## src/rtl/alu_pkg.sv

```systemverilog
// Shared opcode, width and FSM encodings for the ALU-64 logic datapath and its arbiter.
package alu_pkg;
  localparam int unsigned ALU_WIDTH = 64;

  localparam logic [2:0] OP_AND  = 3'd0;
  localparam logic [2:0] OP_NAND = 3'd1;
  localparam logic [2:0] OP_OR   = 3'd2;
  localparam logic [2:0] OP_NOR  = 3'd3;
  localparam logic [2:0] OP_XOR  = 3'd4;
  localparam logic [2:0] OP_XNOR = 3'd5;
  localparam logic [2:0] OP_NOTA = 3'd6;
  localparam logic [2:0] OP_NOTB = 3'd7;

  localparam logic [1:0] ST_IDLE = 2'd0;
  localparam logic [1:0] ST_EXEC = 2'd1;
  localparam logic [1:0] ST_RESP = 2'd2;
endpackage

```

## src/rtl/logic_req_arbiter_if.sv

```systemverilog
// Request/response bundle between issue-stage requesters and logic_req_arbiter.
interface logic_req_arbiter_if
  import alu_pkg::*;
#(
  parameter int unsigned WIDTH   = ALU_WIDTH,
  parameter int unsigned NUM_REQ = 2
) ();
  logic [NUM_REQ-1:0]            req_valid;
  logic [NUM_REQ-1:0]            req_ready;
  logic [NUM_REQ-1:0][2:0]       req_op;
  logic [NUM_REQ-1:0][WIDTH-1:0] req_a;
  logic [NUM_REQ-1:0][WIDTH-1:0] req_b;
  logic                          resp_valid;
  logic                          resp_ready;
  logic                          resp_id;
  logic [WIDTH-1:0]              resp_data;

  modport master (
    output req_valid, req_op, req_a, req_b, resp_ready,
    input  req_ready, resp_valid, resp_id, resp_data
  );

  modport slave (
    input  req_valid, req_op, req_a, req_b, resp_ready,
    output req_ready, resp_valid, resp_id, resp_data
  );
endinterface

```

## src/rtl/logic_unit.sv

```systemverilog
// Combinational bitwise logic unit; sel uses the alu_pkg OP_* encoding.
module logic_unit
  import alu_pkg::*;
#(
  parameter int unsigned WIDTH = ALU_WIDTH
) (
  input  logic [WIDTH-1:0] in_0,
  input  logic [WIDTH-1:0] in_1,
  input  logic [2:0]       sel,
  output logic [WIDTH-1:0] out
);
  always_comb begin
    out = '0;
    case (sel)
      OP_AND:  out = in_0 & in_1;
      OP_NAND: out = ~(in_0 & in_1);
      OP_OR:   out = in_0 | in_1;
      OP_NOR:  out = ~(in_0 | in_1);
      OP_XOR:  out = in_0 ^ in_1;
      OP_XNOR: out = ~(in_0 ^ in_1);
      OP_NOTA: out = ~in_0;
      OP_NOTB: out = ~in_1;
    endcase
  end
endmodule

```

## src/rtl/rr_arbiter2.sv

```systemverilog
// Two-way round-robin arbiter: grant is one-hot or zero, ptr names the preferred requester.
module rr_arbiter2 (
  input  logic [1:0] req,
  input  logic       ptr,
  input  logic       en,
  output logic [1:0] gnt,
  output logic       ptr_nxt
);
  always_comb begin
    gnt     = '0;
    ptr_nxt = ptr;
    if (en) begin
      case (req)
        2'b01:   gnt = 2'b01;
        2'b10:   gnt = 2'b10;
        2'b11:   gnt = ptr ? 2'b10 : 2'b01;
        default: gnt = '0;
      endcase
      // The winner goes to the back of the line.
      if (|gnt) ptr_nxt = ~gnt[1];
    end
  end
endmodule

```

## src/rtl/logic_req_arbiter.sv

```systemverilog
// Shares one logic_unit between two requesters with a single tagged response channel.
// Optional LOGIC_ARB_STATS_EN adds per-requester 32-bit grant counters.
module logic_req_arbiter
  import alu_pkg::*;
#(
  parameter int unsigned WIDTH   = ALU_WIDTH,
  parameter int unsigned NUM_REQ = 2
) (
  input  logic                  clk,
  input  logic                  rst_n,
  logic_req_arbiter_if.slave    bus,
  output logic                  busy
`ifdef LOGIC_ARB_STATS_EN
  ,
  output logic [31:0]           grant_cnt0,
  output logic [31:0]           grant_cnt1
`endif
);
  logic [1:0]         state;
  logic               rr_ptr;
  logic               ptr_nxt;
  logic [NUM_REQ-1:0] gnt;
  logic               win_id;
  logic [2:0]         cap_op;
  logic [WIDTH-1:0]   cap_a;
  logic [WIDTH-1:0]   cap_b;
  logic [WIDTH-1:0]   lu_out;
  logic               resp_id_q;
  logic [WIDTH-1:0]   resp_data_q;

  rr_arbiter2 u_arb (
    .req     (bus.req_valid),
    .ptr     (rr_ptr),
    .en      (state == ST_IDLE),
    .gnt     (gnt),
    .ptr_nxt (ptr_nxt)
  );

  logic_unit #(.WIDTH(WIDTH)) u_lu (
    .in_0 (cap_a),
    .in_1 (cap_b),
    .sel  (cap_op),
    .out  (lu_out)
  );

  assign win_id         = gnt[1];
  assign bus.req_ready  = gnt;
  assign bus.resp_valid = (state == ST_RESP);
  assign bus.resp_id    = resp_id_q;
  assign bus.resp_data  = resp_data_q;
  assign busy           = (state != ST_IDLE);

  always_ff @(posedge clk or negedge rst_n) begin
    if (!rst_n) begin
      state       <= ST_IDLE;
      rr_ptr      <= 1'b0;
      cap_op      <= '0;
      cap_a       <= '0;
      cap_b       <= '0;
      resp_id_q   <= 1'b0;
      resp_data_q <= '0;
    end else begin
      case (state)
        ST_IDLE: begin
          if (|gnt) begin
            cap_op    <= bus.req_op[win_id];
            cap_a     <= bus.req_a[win_id];
            cap_b     <= bus.req_b[win_id];
            resp_id_q <= win_id;
            rr_ptr    <= ptr_nxt;
            state     <= ST_EXEC;
          end
        end
        ST_EXEC: begin
          resp_data_q <= lu_out;
          state       <= ST_RESP;
        end
        ST_RESP: begin
          if (bus.resp_ready) state <= ST_IDLE;
        end
        default: state <= ST_IDLE;
      endcase
    end
  end

`ifdef LOGIC_ARB_STATS_EN
  logic [31:0] cnt0_q;
  logic [31:0] cnt1_q;

  always_ff @(posedge clk or negedge rst_n) begin
    if (!rst_n) begin
      cnt0_q <= '0;
      cnt1_q <= '0;
    end else begin
      if (gnt[0]) cnt0_q <= cnt0_q + 32'd1;
      if (gnt[1]) cnt1_q <= cnt1_q + 32'd1;
    end
  end

  assign grant_cnt0 = cnt0_q;
  assign grant_cnt1 = cnt1_q;
`endif
endmodule
```

## src/flat_wrapper.sv

```systemverilog
// flat-port wrapper written by rule: the top's interface ports become plain ports
module logic_req_arbiter_flat import alu_pkg::*;
#(
  parameter int unsigned WIDTH   = ALU_WIDTH,
  parameter int unsigned NUM_REQ = 2
)
  (clk, rst_n, busy, bus_req_valid, bus_req_op, bus_req_a, bus_req_b, bus_resp_ready, bus_req_ready, bus_resp_valid, bus_resp_id, bus_resp_data);
  logic_req_arbiter_if #(.WIDTH(WIDTH), .NUM_REQ(NUM_REQ)) bus_i ();
  input  logic clk;
  input  logic rst_n;
  output logic busy;
  input wire logic [$bits(bus_i.req_valid)-1:0] bus_req_valid;
  input wire logic [$bits(bus_i.req_op)-1:0] bus_req_op;
  input wire logic [$bits(bus_i.req_a)-1:0] bus_req_a;
  input wire logic [$bits(bus_i.req_b)-1:0] bus_req_b;
  input wire logic [$bits(bus_i.resp_ready)-1:0] bus_resp_ready;
  output wire logic [$bits(bus_i.req_ready)-1:0] bus_req_ready;
  output wire logic [$bits(bus_i.resp_valid)-1:0] bus_resp_valid;
  output wire logic [$bits(bus_i.resp_id)-1:0] bus_resp_id;
  output wire logic [$bits(bus_i.resp_data)-1:0] bus_resp_data;
  assign bus_i.req_valid = bus_req_valid;
  assign bus_i.req_op = bus_req_op;
  assign bus_i.req_a = bus_req_a;
  assign bus_i.req_b = bus_req_b;
  assign bus_i.resp_ready = bus_resp_ready;
  assign bus_req_ready = bus_i.req_ready;
  assign bus_resp_valid = bus_i.resp_valid;
  assign bus_resp_id = bus_i.resp_id;
  assign bus_resp_data = bus_i.resp_data;
  logic_req_arbiter #(.WIDTH(WIDTH), .NUM_REQ(NUM_REQ)) u_core (.clk(clk), .rst_n(rst_n), .bus(bus_i), .busy(busy));
endmodule
```

## config.mk

```make
export PLATFORM = asap7
export DESIGN_NAME = logic_req_arbiter_flat
export DESIGN_NICKNAME = d
export VERILOG_FILES = /design/src/rtl/alu_pkg.sv /design/src/rtl/logic_req_arbiter_if.sv /design/src/rtl/logic_unit.sv /design/src/rtl/rr_arbiter2.sv /design/src/rtl/logic_req_arbiter.sv /design/src/flat_wrapper.sv
export SDC_FILE = /design/constraint.sdc
export NUM_CORES = 1
export LEC_CHECK = 0
export BUFFER_PORTS_ARGS = -buffer_cell BUFx2_ASAP7_75t_R
export CORE_ASPECT_RATIO = 0.6
export CORE_MARGIN = 2
export CORE_UTILIZATION = 40
export CORNER = BC
export DETAILED_ROUTE_END_ITERATION = 8
export GPL_TIMING_DRIVEN = 0
export PLACE_DENSITY = 0.7
export SLEW_MARGIN = 15
export SYNTH_ARGS = -nofsm -noshare
export SYNTH_HDL_FRONTEND = slang
export SYNTH_SLANG_ARGS = --single-unit
```

## constraint.sdc

```tcl
# times in ps, capacitances in fF
create_clock -name clk -period 370 [get_ports clk]
set_clock_uncertainty 5 [all_clocks]
set_input_delay 18.5 -clock clk [delete_from_list [all_inputs] [get_ports clk]]
set_output_delay 18.5 -clock clk [all_outputs]
set_load 1 [all_outputs]
```

==> flow_summary.yaml, run 1 <==
clock_tree:
  htreeDepth: 4
  clockBufferDepth: 2
  cts_made_buffers: 17
  insertion_delay_ps: 66
  cts_tree: "built"
  clock_sinks: 199
  post_cts_resized: 0
  clk_pin_slew_ps: 14
  cts_root_buf: "BUFx8"
cells_and_area:
  fin_cells: 2936
  syn_to_final_growth_pct: 36.1
  diodes: 0
  layout.nets: 3024
  drive_gt1_frac: 0.597
floorplanning:
  num_io_pins: 336
  die_area_um2: 774
  core_um2: 552
  start_util: 0.407
  dieWidth_um: 34.6
  die_h_um: 22.4
  placementRows: 67
setup_path:
  startpoint_type: "register"
  crit_fanout: 10
  cp-end-kind: "register"
  regToRegStartpoint: "u_core.state[1]"
  worst-r2r-cell-count: 11
  critPathSlowestCell: "DFFASRHQNx1"
  cp.arrival_ps: 350
  cp_slowest_stage_delay_ps: 64
  rrSetupSlack_ps: 63
  path_class: "register to register"
  required_ps: 413
  path_cells: "AND2x4 -> INVx2 -> OR3x2 -> INVx2 -> BUFx6f -> BUFx3 -> AND2x2 -> AO21x1 -> BUFx2 -> OA21x2 -> BUFx2"
  r2r_end: "u_core.cap_a[34]"
detailed_routing:
  dr.first_iter.drc_count: 608
  routed_via_density: 7.31
  wl_m4_um: 1150
  wl_m3_um: 3430
  ant_nets: 0
  firstDrtPassIters: 4
  wl_m2_um: 2670
  drcViolationCount: 0
  wirelength_um: 7650
  vias: 21500
  wire_per_inst_um: 2.61
timing:
  tightest_slew_ps: 218
  setup_violations: 0
  relSlewSlack: 0.320
  fin_ws_ps: 63.2
  fmax_mhz: 3260
  rsz0062_at_grt: "false"
  period_minus_slack_ps: 307
  tns_ps: 0
  finalHoldViolCount: 0
  period_share: 0.829
  slew_viol_final: 0
logic_synthesis:
  ys_types: 37
  synth_area_um2: 225
  synth_seq_area_share: 0.336
  postSynthAreaPerCell_um2: 0.131
  ys_ff_latch: 199
  syn_inst: 1716
  ys_warn_count: 1
global_routing:
  grt_overflow: 0
  first_global_vias: 20000
  grt_usage: 0.116
  grt_pass1_wl_um: 11200
  grt_max_degree: 75
power:
  ir_worst_vdd_mv: 10.3
  power_density_nw_per_um2: 28400
  leakage_nw: 173
outcome:
  run_status: "finished, final reports clean"
place:
  hpwl_um: 5740
  dp_slack_ps: 87.8
  dp_cells: 2419
  gp_congestion: 0.591
  portBuffers: 335
run:
  max_cap_viol_count: 0
min_path:
  hold_path_class: "primary input to async pin"
## layout make-up
type / instances / area, um^2
Fill cell: 2899 / 246
Multi-Input combinational cell: 1220 / 130
Sequential cell: 199 / 75.4
Timing Repair Buffer: 824 / 60.6
Buffer: 198 / 14.8
Tie cell: 199 / 8.70
Clock buffer: 21 / 5.86
Tap cell: 168 / 4.90
Inverter: 98 / 4.34
Clock inverter: 9 / 1.02
## stage by stage
step,area (um^2),power (W),hold WS (ps),util
global route,306,0.00893,0.881,0.554
floorplan,233,0.00641,-3.40,-
detailed placement,263,0.00735,30.3,0.477
global placement,263,0.00728,32.8,0.476
CTS,306,0.00862,0.00997,0.554
finish,306,0.00868,0.132,0.554
## layout by cell type (no fill, tap or decap), types with 4 or more instances in the layout
cell type,n
AOI21x1,18
TIEHIx1,199
AND3x1,20
OA22x2,6
INVx1,94
NAND3x1,6
INVx2,4
BUFx3,16
AO222x2,10
BUFx2,1003
OR4x1,18
XNOR2x2,106
NOR2x1,42
AND4x1,14
OA21x2,192
AND2x2,187
OA31x2,11
AO22x1,10
AO32x1,28
DFFASRHQNx1,199
OR2x2,5
NAND2x1,163
AO21x1,212
XOR2x2,6
BUFx16f,18
OAI22x1,8
AO221x1,62
OA211x2,39
OR3x1,15
MAJx2,32
## flip-flops by register name, summed over array words and instances, names as in the netlist
register              flops
u_core.state              2
u_core.bus.resp_id        1
u_core.cap_a             64
u_core.cap_b             64
u_core.rr_ptr             1
u_core.bus.resp_data     64
u_core.cap_op             3
## timing repair
item	4_1_cts	5_1_grt
setup buffers	0	0
hold endpoints to repair	186	1
endpoints found under the setup margin	0	0
hold buffers	486	1
## synthesized netlist by cell type
library cell / number / share of area
OA21x2: 192 / 0.087
AO221x1: 62 / 0.040
OAI22x1: 8 / 0.0052
MAJx2: 32 / 0.019
AO32x1: 28 / 0.015
AO21x1: 212 / 0.083
OAI21x1: 3 / 0.0016
INVx2: 4 / 0.0010
NOR2x1: 42 / 0.016
OR4x1: 18 / 0.0082
AND3x1: 20 / 0.0078
BUFx2: 180 / 0.058
DFFASRHQNx1: 199 / 0.34
BUFx3: 16 / 0.0062
OA31x2: 11 / 0.011
INVx1: 94 / 0.018
AOI211x1: 1 / 0.00078
OR3x2: 1 / 0.00045
XNOR2x2: 106 / 0.076
AOI21x1: 18 / 0.0093
AND2x4: 1 / 0.00065
OA211x2: 39 / 0.020
AND4x1: 14 / 0.0064
OA22x2: 6 / 0.0039
AOI22x1: 3 / 0.0019
NAND3x1: 6 / 0.0043
AO22x1: 10 / 0.0058
NOR2x2: 1 / 0.00065
TIEHIx1: 1 / 0.00019
BUFx6f: 1 / 0.00065
NAND2x1: 163 / 0.063
OR3x1: 15 / 0.0058
XOR2x2: 6 / 0.0043
OR2x2: 5 / 0.0019
BUFx4f: 1 / 0.00052
AND2x2: 187 / 0.073
AO222x2: 10 / 0.0078
## power breakdown
part	internal, W	switching [W]	total, W
logic	0.00327	0.00271	0.00598
clock network	0.000467	0.000352	0.000819
registers	0.00150	0.000375	0.00188
## worst max-delay path, delay by kind of cell, from the launching register on
kind	cells	cell delay [ps]
buf+inv	6	103
simple gates	3	74
flops	1	64
compound gates	2	25
## cell families after synthesis
family,after synthesis,share of synthesized area
AND/OR/NAND/NOR,473,0.189
other,1,0.000195
AO/OA/AOI/OAI,603,0.292
XOR/XNOR,112,0.0799
buffers and inverters,296,0.0851
flip-flops,199,0.336
adder cells (fa/ha/maj),32,0.0187
## routing by layer
layer | GRT usage | share of wire
M3 | 0.218 | 0.45
M4 | 0.0537 | 0.15
M7 | 0 | 0
M5 | 0.0374 | 0.052
M2 | 0.260 | 0.35
M6 | 0 | 0.0012
## how the worst max path moves through the flow
stage                     from                  to  slack, ps  cells past startpoint
2_1_floorplan  u_core.state[1]    u_core.cap_b[16]        152                      9
3_3_place_gp             rst_n  u_core.bus.resp_id         71                      1
3_5_place_dp   u_core.state[1]    u_core.cap_a[50]         88                      9
4_1_cts        u_core.state[1]    u_core.cap_a[54]         62                     11
5_1_grt        u_core.state[1]    u_core.cap_a[34]         53                     11
6_report       u_core.state[1]    u_core.cap_a[34]         63                     11
Note: power is estimated with default switching activity, not from simulation.
==> run 2: changes to the inputs <==
- PLACE_DENSITY: 0.7 -> 0.72
- clock period: 370 -> 280 ps (I/O delays scaled with it)
==> run 2 against run 1 <==
Count of clock-buffer cells in the layout down 2. First-iteration DRC count down 7.4%. Wire length up 3.1%. Global-route usage up 0.12 points. Sequential share of layout area down 0.44 points. Worst setup slack worse by 54 ps.
==> flow_summary.yaml, run 2 (same netlist as run 1, synthesis figures left out) <==
outcome:
  run_status: "finished, final reports clean"
timing:
  relSlewSlack: 0.493
  slew_viol_final: 0
  setup_violations: 0
  fmax_mhz: 3690
  hold_ws_ps: 0.319
  tightest_slew_ps: 162
  period_minus_slack_ps: 271
  period_share: 0.969
  rsz0062_at_grt: "false"
  finalHoldViolCount: 0
detailed_routing:
  firstDrtPassIters: 4
  wirelength_um: 7890
  ant_nets: 0
  drcViolationCount: 0
  routed_via_density: 7.38
  wire_per_inst_um: 2.63
  dr.first_iter.drc_count: 563
  vias: 22100
run:
  max_cap_viol_count: 0
floorplanning:
  core_um2: 552
  num_io_pins: 336
  start_util: 0.407
  placementRows: 67
  die_area_um2: 774
  die_h_um: 22.4
  dieWidth_um: 34.6
cells_and_area:
  drive_gt1_frac: 0.606
  mostFrequentLayoutCells: "1053 x BUFx2, 212 x AO21x1, 199 x DFFASRHQNx1, 199 x TIEHIx1, 192 x OA21x2"
  final_util: 0.564
  diodes: 0
  syn_to_final_growth_pct: 38.5
  layout_commonest_cell: "BUFx2"
  fillers: 2807
  regArea_um2: 75.4
  multi_input_area_um2: 130
  layout.nets: 3081
setup_path:
  r2r_end: "u_core.cap_b[1]"
  regToRegStartpoint: "u_core.state[0]"
  required_ps: 324
  critPathSlowestCell: "DFFASRHQNx1"
  crit_fanout: 10
  cp.arrival_ps: 316
  worst-path-buf-inv: 5
  cp-end-kind: "register"
  worst-r2r-cell-count: 10
  rrSetupSlack_ps: 9
  path_cells: "AND2x4 -> INVx2 -> OR3x2 -> INVx5 -> BUFx6f -> BUFx3 -> AND2x2 -> AO21x1 -> BUFx2 -> OA21x2"
  cp_slowest_stage_delay_ps: 49
  startpoint_type: "register"
  crit_family: "buffers and inverters"
  path_class: "register to register"
power:
  leakage_nw: 176
  p_switching_w: 0.00459
  combPwrFrac: 0.686
  power_density_nw_per_um2: 36900
  ir_worst_vdd_mv: 13.3
  p_int_w: 0.00690
  pwr-share-clk: 0.098
  seqPwrFrac: 0.216
  switching_share: 0.400
clock_tree:
  clock_sinks: 199
  clockBufferDepth: 2
  cts_tree: "built"
  insertion_delay_ps: 66
  clk_pin_slew_ps: 12
  cts_root_buf: "BUFx8"
  cts_made_buffers: 17
  htreeDepth: 4
global_routing:
  grt_max_degree: 68
  grt_overflow: 0
  grt_pass1_wl_um: 11300
  grt_usage: 0.117
  first_global_vias: 19800
min_path:
  whs_path_depth: 5
  min_to: "u_core.cap_a[26]"
  hold_path_class: "primary input to register"
  hp-start: "bus_req_a[90]"
place:
  portBuffers: 335
  gp_congestion: 0.592
  hpwl_um: 5760
[run 2: changes by cell type in the layout (fill, tap and decap cells not counted), sizes merged]
| cell | change |
|---|---|
| CKINVDC | +3 |
| BUF | +55 |
| INV | +1 |
[run 2: routing by layer]
layer | routed length (um) | track usage | share of wire
M2 | 2710 | 0.264 | 0.34
M3 | 3630 | 0.228 | 0.46
M4 | 1160 | 0.0462 | 0.15
M5 | 386 | 0.0344 | 0.049
M6 | 5 | 0 | 0.00063
M7 | 0 | 0 | 0
[run 2: timing repair]
action / in CTS / in global routing
endpoints found under the setup margin: 71 / 59
hold endpoints to repair: 275 / 48
gates resized for setup: 1 / 2
hold buffers: 491 / 48
setup buffers: 1 / 3
[run 2: power by group through the flow]
stage	clock [W]	combinational (W)	sequential, W
4_1_cts	0.00113	0.00777	0.00247
3_3_place_gp	0	0.00710	0.00250
2_1_floorplan	0	0.00608	0.00240
6_report	0.00113	0.00788	0.00248
3_5_place_dp	0	0.00721	0.00249
5_1_grt	0.00116	0.00812	0.00250
[run 2: how the worst max path moves through the flow]
stage,startpoint,endpoint,slack (ps),cells past startpoint
floorplan,u_core.state[1],u_core.cap_b[16],62,9
global route,u_core.state[0],u_core.cap_a[37],0.9,10
global placement,rst_n,u_core.bus.resp_id,-14,1
finish,u_core.state[0],u_core.cap_b[1],9,10
detailed placement,u_core.state[1],u_core.cap_a[40],-7,9
CTS,u_core.rr_ptr,bus_req_ready[1],1,5
[run 2: worst register-to-register path, stage delays in order (launching register included)]
cell and delay (ps):
DFFASRHQNx1 49, AND2x4 21, INVx2 6, OR3x2 36, INVx5 20, BUFx6f 30, BUFx3 27, AND2x2 21
AO21x1 12, BUFx2 14, OA21x2 16
[run 2: stage by stage]
step	setup WS (ps)	std cells	area (um^2)	power [W]	setup TNS, ps
2_1_floorplan	61.9	1914	233	0.00848	0
3_3_place_gp	-13.9	2417	263	0.00960	-621
3_5_place_dp	-6.98	2420	264	0.00971	-138
4_1_cts	1.22	2944	308	0.0114	0
5_1_grt	0.908	2995	311	0.0118	0
6_report	8.76	2995	311	0.0115	0
[run 2: layout make-up]
cell class,count,area share
Timing Repair Buffer,881,0.209
Multi-Input combinational cell,1220,0.418
Clock buffer,19,0.0184
Tie cell,199,0.0280
Buffer,198,0.0475
Inverter,98,0.0141
Tap cell,168,0.0157
Clock inverter,13,0.00698
Sequential cell,199,0.242
==> run 3: changes to the inputs <==
--- a/config.mk
+++ b/config.mk
@@ -14,6 +14,8 @@
 export GPL_TIMING_DRIVEN = 0
 export PLACE_DENSITY = 0.72
+export SKIP_CTS_REPAIR_TIMING = 1
 export SLEW_MARGIN = 15
 export SYNTH_ARGS = -nofsm -noshare
 export SYNTH_HDL_FRONTEND = slang
 export SYNTH_SLANG_ARGS = --single-unit
+export TNS_END_PERCENT = 20
--- a/constraint.sdc
+++ b/constraint.sdc
@@ -4,3 +4,3 @@
 set_input_delay 14 -clock clk [delete_from_list [all_inputs] [get_ports clk]]
 set_output_delay 14 -clock clk [all_outputs]
-set_load 1 [all_outputs]
+set_load 0.5 [all_outputs]
==> run 3 against run 2 <==
The flow now finishes with violations (negative hold slack). Count of clock-buffer cells in the layout unchanged. Maximum frequency decreased by 1.4%. Sequential power about the same. Critical endpoint is now u_core.cap_b[47]. Largest power group unchanged.
==> flow_summary.yaml, run 3 (same netlist as run 1, synthesis figures left out) <==
cells_and_area:
  drive_gt1_frac: 0.599
  syn_to_final_growth_pct: 37.0
  layout_commonest_cell: "BUFx2"
  mostFrequentLayoutCells: "1006 x BUFx2, 212 x AO21x1, 199 x DFFASRHQNx1, 199 x TIEHIx1, 192 x OA21x2"
  fillers: 2792
  stdcell_area_um2: 308
  diodes: 0
  regArea_um2: 75.4
  multi_input_area_um2: 130
  final_util: 0.558
  layout.nets: 3035
detailed_routing:
  wirelength_um: 7890
  vias: 22000
  firstDrtPassIters: 7
  drcViolationCount: 0
  routed_via_density: 7.45
  wire_per_inst_um: 2.68
  ant_nets: 0
  dr.first_iter.drc_count: 586
clock_tree:
  cts_root_buf: "BUFx8"
  clock_sinks: 199
  insertion_delay_ps: 67
  clk_pin_slew_ps: 17
  clockBufferDepth: 2
  htreeDepth: 4
  cts_made_buffers: 17
  cts_tree: "built"
timing:
  hold_ws_ps: -11.2
  tightest_slew_ps: 184
  setup_violations: 0
  period_share: 0.983
  period_minus_slack_ps: 275
  relSlewSlack: 0.426
  fmax_mhz: 3630
  finalHoldViolCount: 61
  slew_viol_final: 0
global_routing:
  grt_util_m4: 0.0477
  grt_usage: 0.109
  busiest_layer: "M2"
  first_global_vias: 17300
  grt_pass1_wl_um: 10400
  grtUsagem2: 0.254
  grt_overflow: 0
  grt_max_degree: 68
  grtUsagem3: 0.202
place:
  gp_congestion: 0.592
  portBuffers: 335
  placed_area_um2: 264
  hpwl_um: 5760
run:
  max_cap_viol_count: 0
power:
  power_density_nw_per_um2: 36900
  leakage_nw: 174
  ir_worst_vdd_mv: 13.0
floorplanning:
  core_um2: 552
  die_h_um: 22.4
  dieWidth_um: 34.6
  die_area_um2: 774
  placementRows: 67
  start_util: 0.407
  num_io_pins: 336
min_path:
  hold_path_class: "primary input to register"
outcome:
  run_status: "finished, violations left"
  violations: "negative hold slack"
setup_path:
  critPathSlowestCell: "DFFASRHQNx1"
  cp.arrival_ps: 317
  rrSetupSlack_ps: 5
  required_ps: 322
  path_class: "register to register"
  worst-path-buf-inv: 6
  crit_family: "buffers and inverters"
  cp_slowest_stage_delay_ps: 53
  startpoint_type: "register"
  cp-end-kind: "register"
  cp_common_cell: "BUFx2"
  crit_fanout: 10
  path_cells: "AND2x4 -> INVx2 -> OR3x2 -> INVx5 -> BUFx3 -> BUFx2 -> AND2x2 -> AO21x1 -> BUFx2 -> OA21x2 -> BUFx2"
[run 3: cell types whose count changed in the layout (fill, tap and decap cells not counted)]
cell and delta:
BUFx2 -47, BUFx3 +1
[run 3: path summary, 6_finish.rpt]
| check | startpoint | endpoint | cells after the start |
|---|---|---|---|
| worst max-delay path | u_core.state[1] | u_core.cap_b[47] | 11 |
| max in group asynchronous | rst_n | u_core.cap_b[15] | 8 |
| worst min-delay path | bus_req_a[121] | u_core.cap_a[57] | 4 |
| worst max register to register | u_core.state[1] | u_core.cap_b[47] | 11 |
| min in group asynchronous | rst_n | u_core.cap_a[44] | 6 |
| worst min register to register | u_core.bus.resp_data[62] | u_core.bus.resp_data[62] | 1 |
[run 3: tightest hold or removal path, stage by stage]
cell	delay (ps)
BUFx2	10
AND2x2	14
AO21x1	15
OA21x2	17
[run 3: report_power, final]
| part | internal [W] | switching, W |
|---|---|---|
| Clock | 0.000623 | 0.000501 |
| Combinational | 0.00422 | 0.00354 |
| Sequential | 0.00198 | 0.000497 |
| Total | 0.00683 | 0.00453 |
[run 3: area by class of cell]
cell class,count,share of cell area
Buffer,198,0.0481
Clock buffer,19,0.0186
Clock inverter,13,0.00705
Inverter,98,0.0142
Multi-Input combinational cell,1220,0.423
Sequential cell,199,0.245
Tap cell,168,0.0159
Tie cell,199,0.0283
Timing Repair Buffer,835,0.200
[run 3: stage by stage]
step / total power, W / std cells / setup WS [ps] / setup TNS (ps)
2_1_floorplan: 0.00844 / 1914 / 62.8 / 0
6_report: 0.0114 / 2949 / 4.83 / 0
3_3_place_gp: 0.00956 / 2417 / -13.9 / -621
5_1_grt: 0.0117 / 2949 / -1.73 / -2.04
4_1_cts: 0.0108 / 2452 / -24.8 / -602
3_5_place_dp: 0.00967 / 2420 / -6.98 / -138
[run 3: metal layers]
metal,wire [um],part of all wire,vias up
M7,0,0,-
M4,1190,0.15,352
M5,428,0.054,5
M1,-,-,7796
M2,2690,0.34,11700
M6,1,0.00013,0
M3,3570,0.45,2108
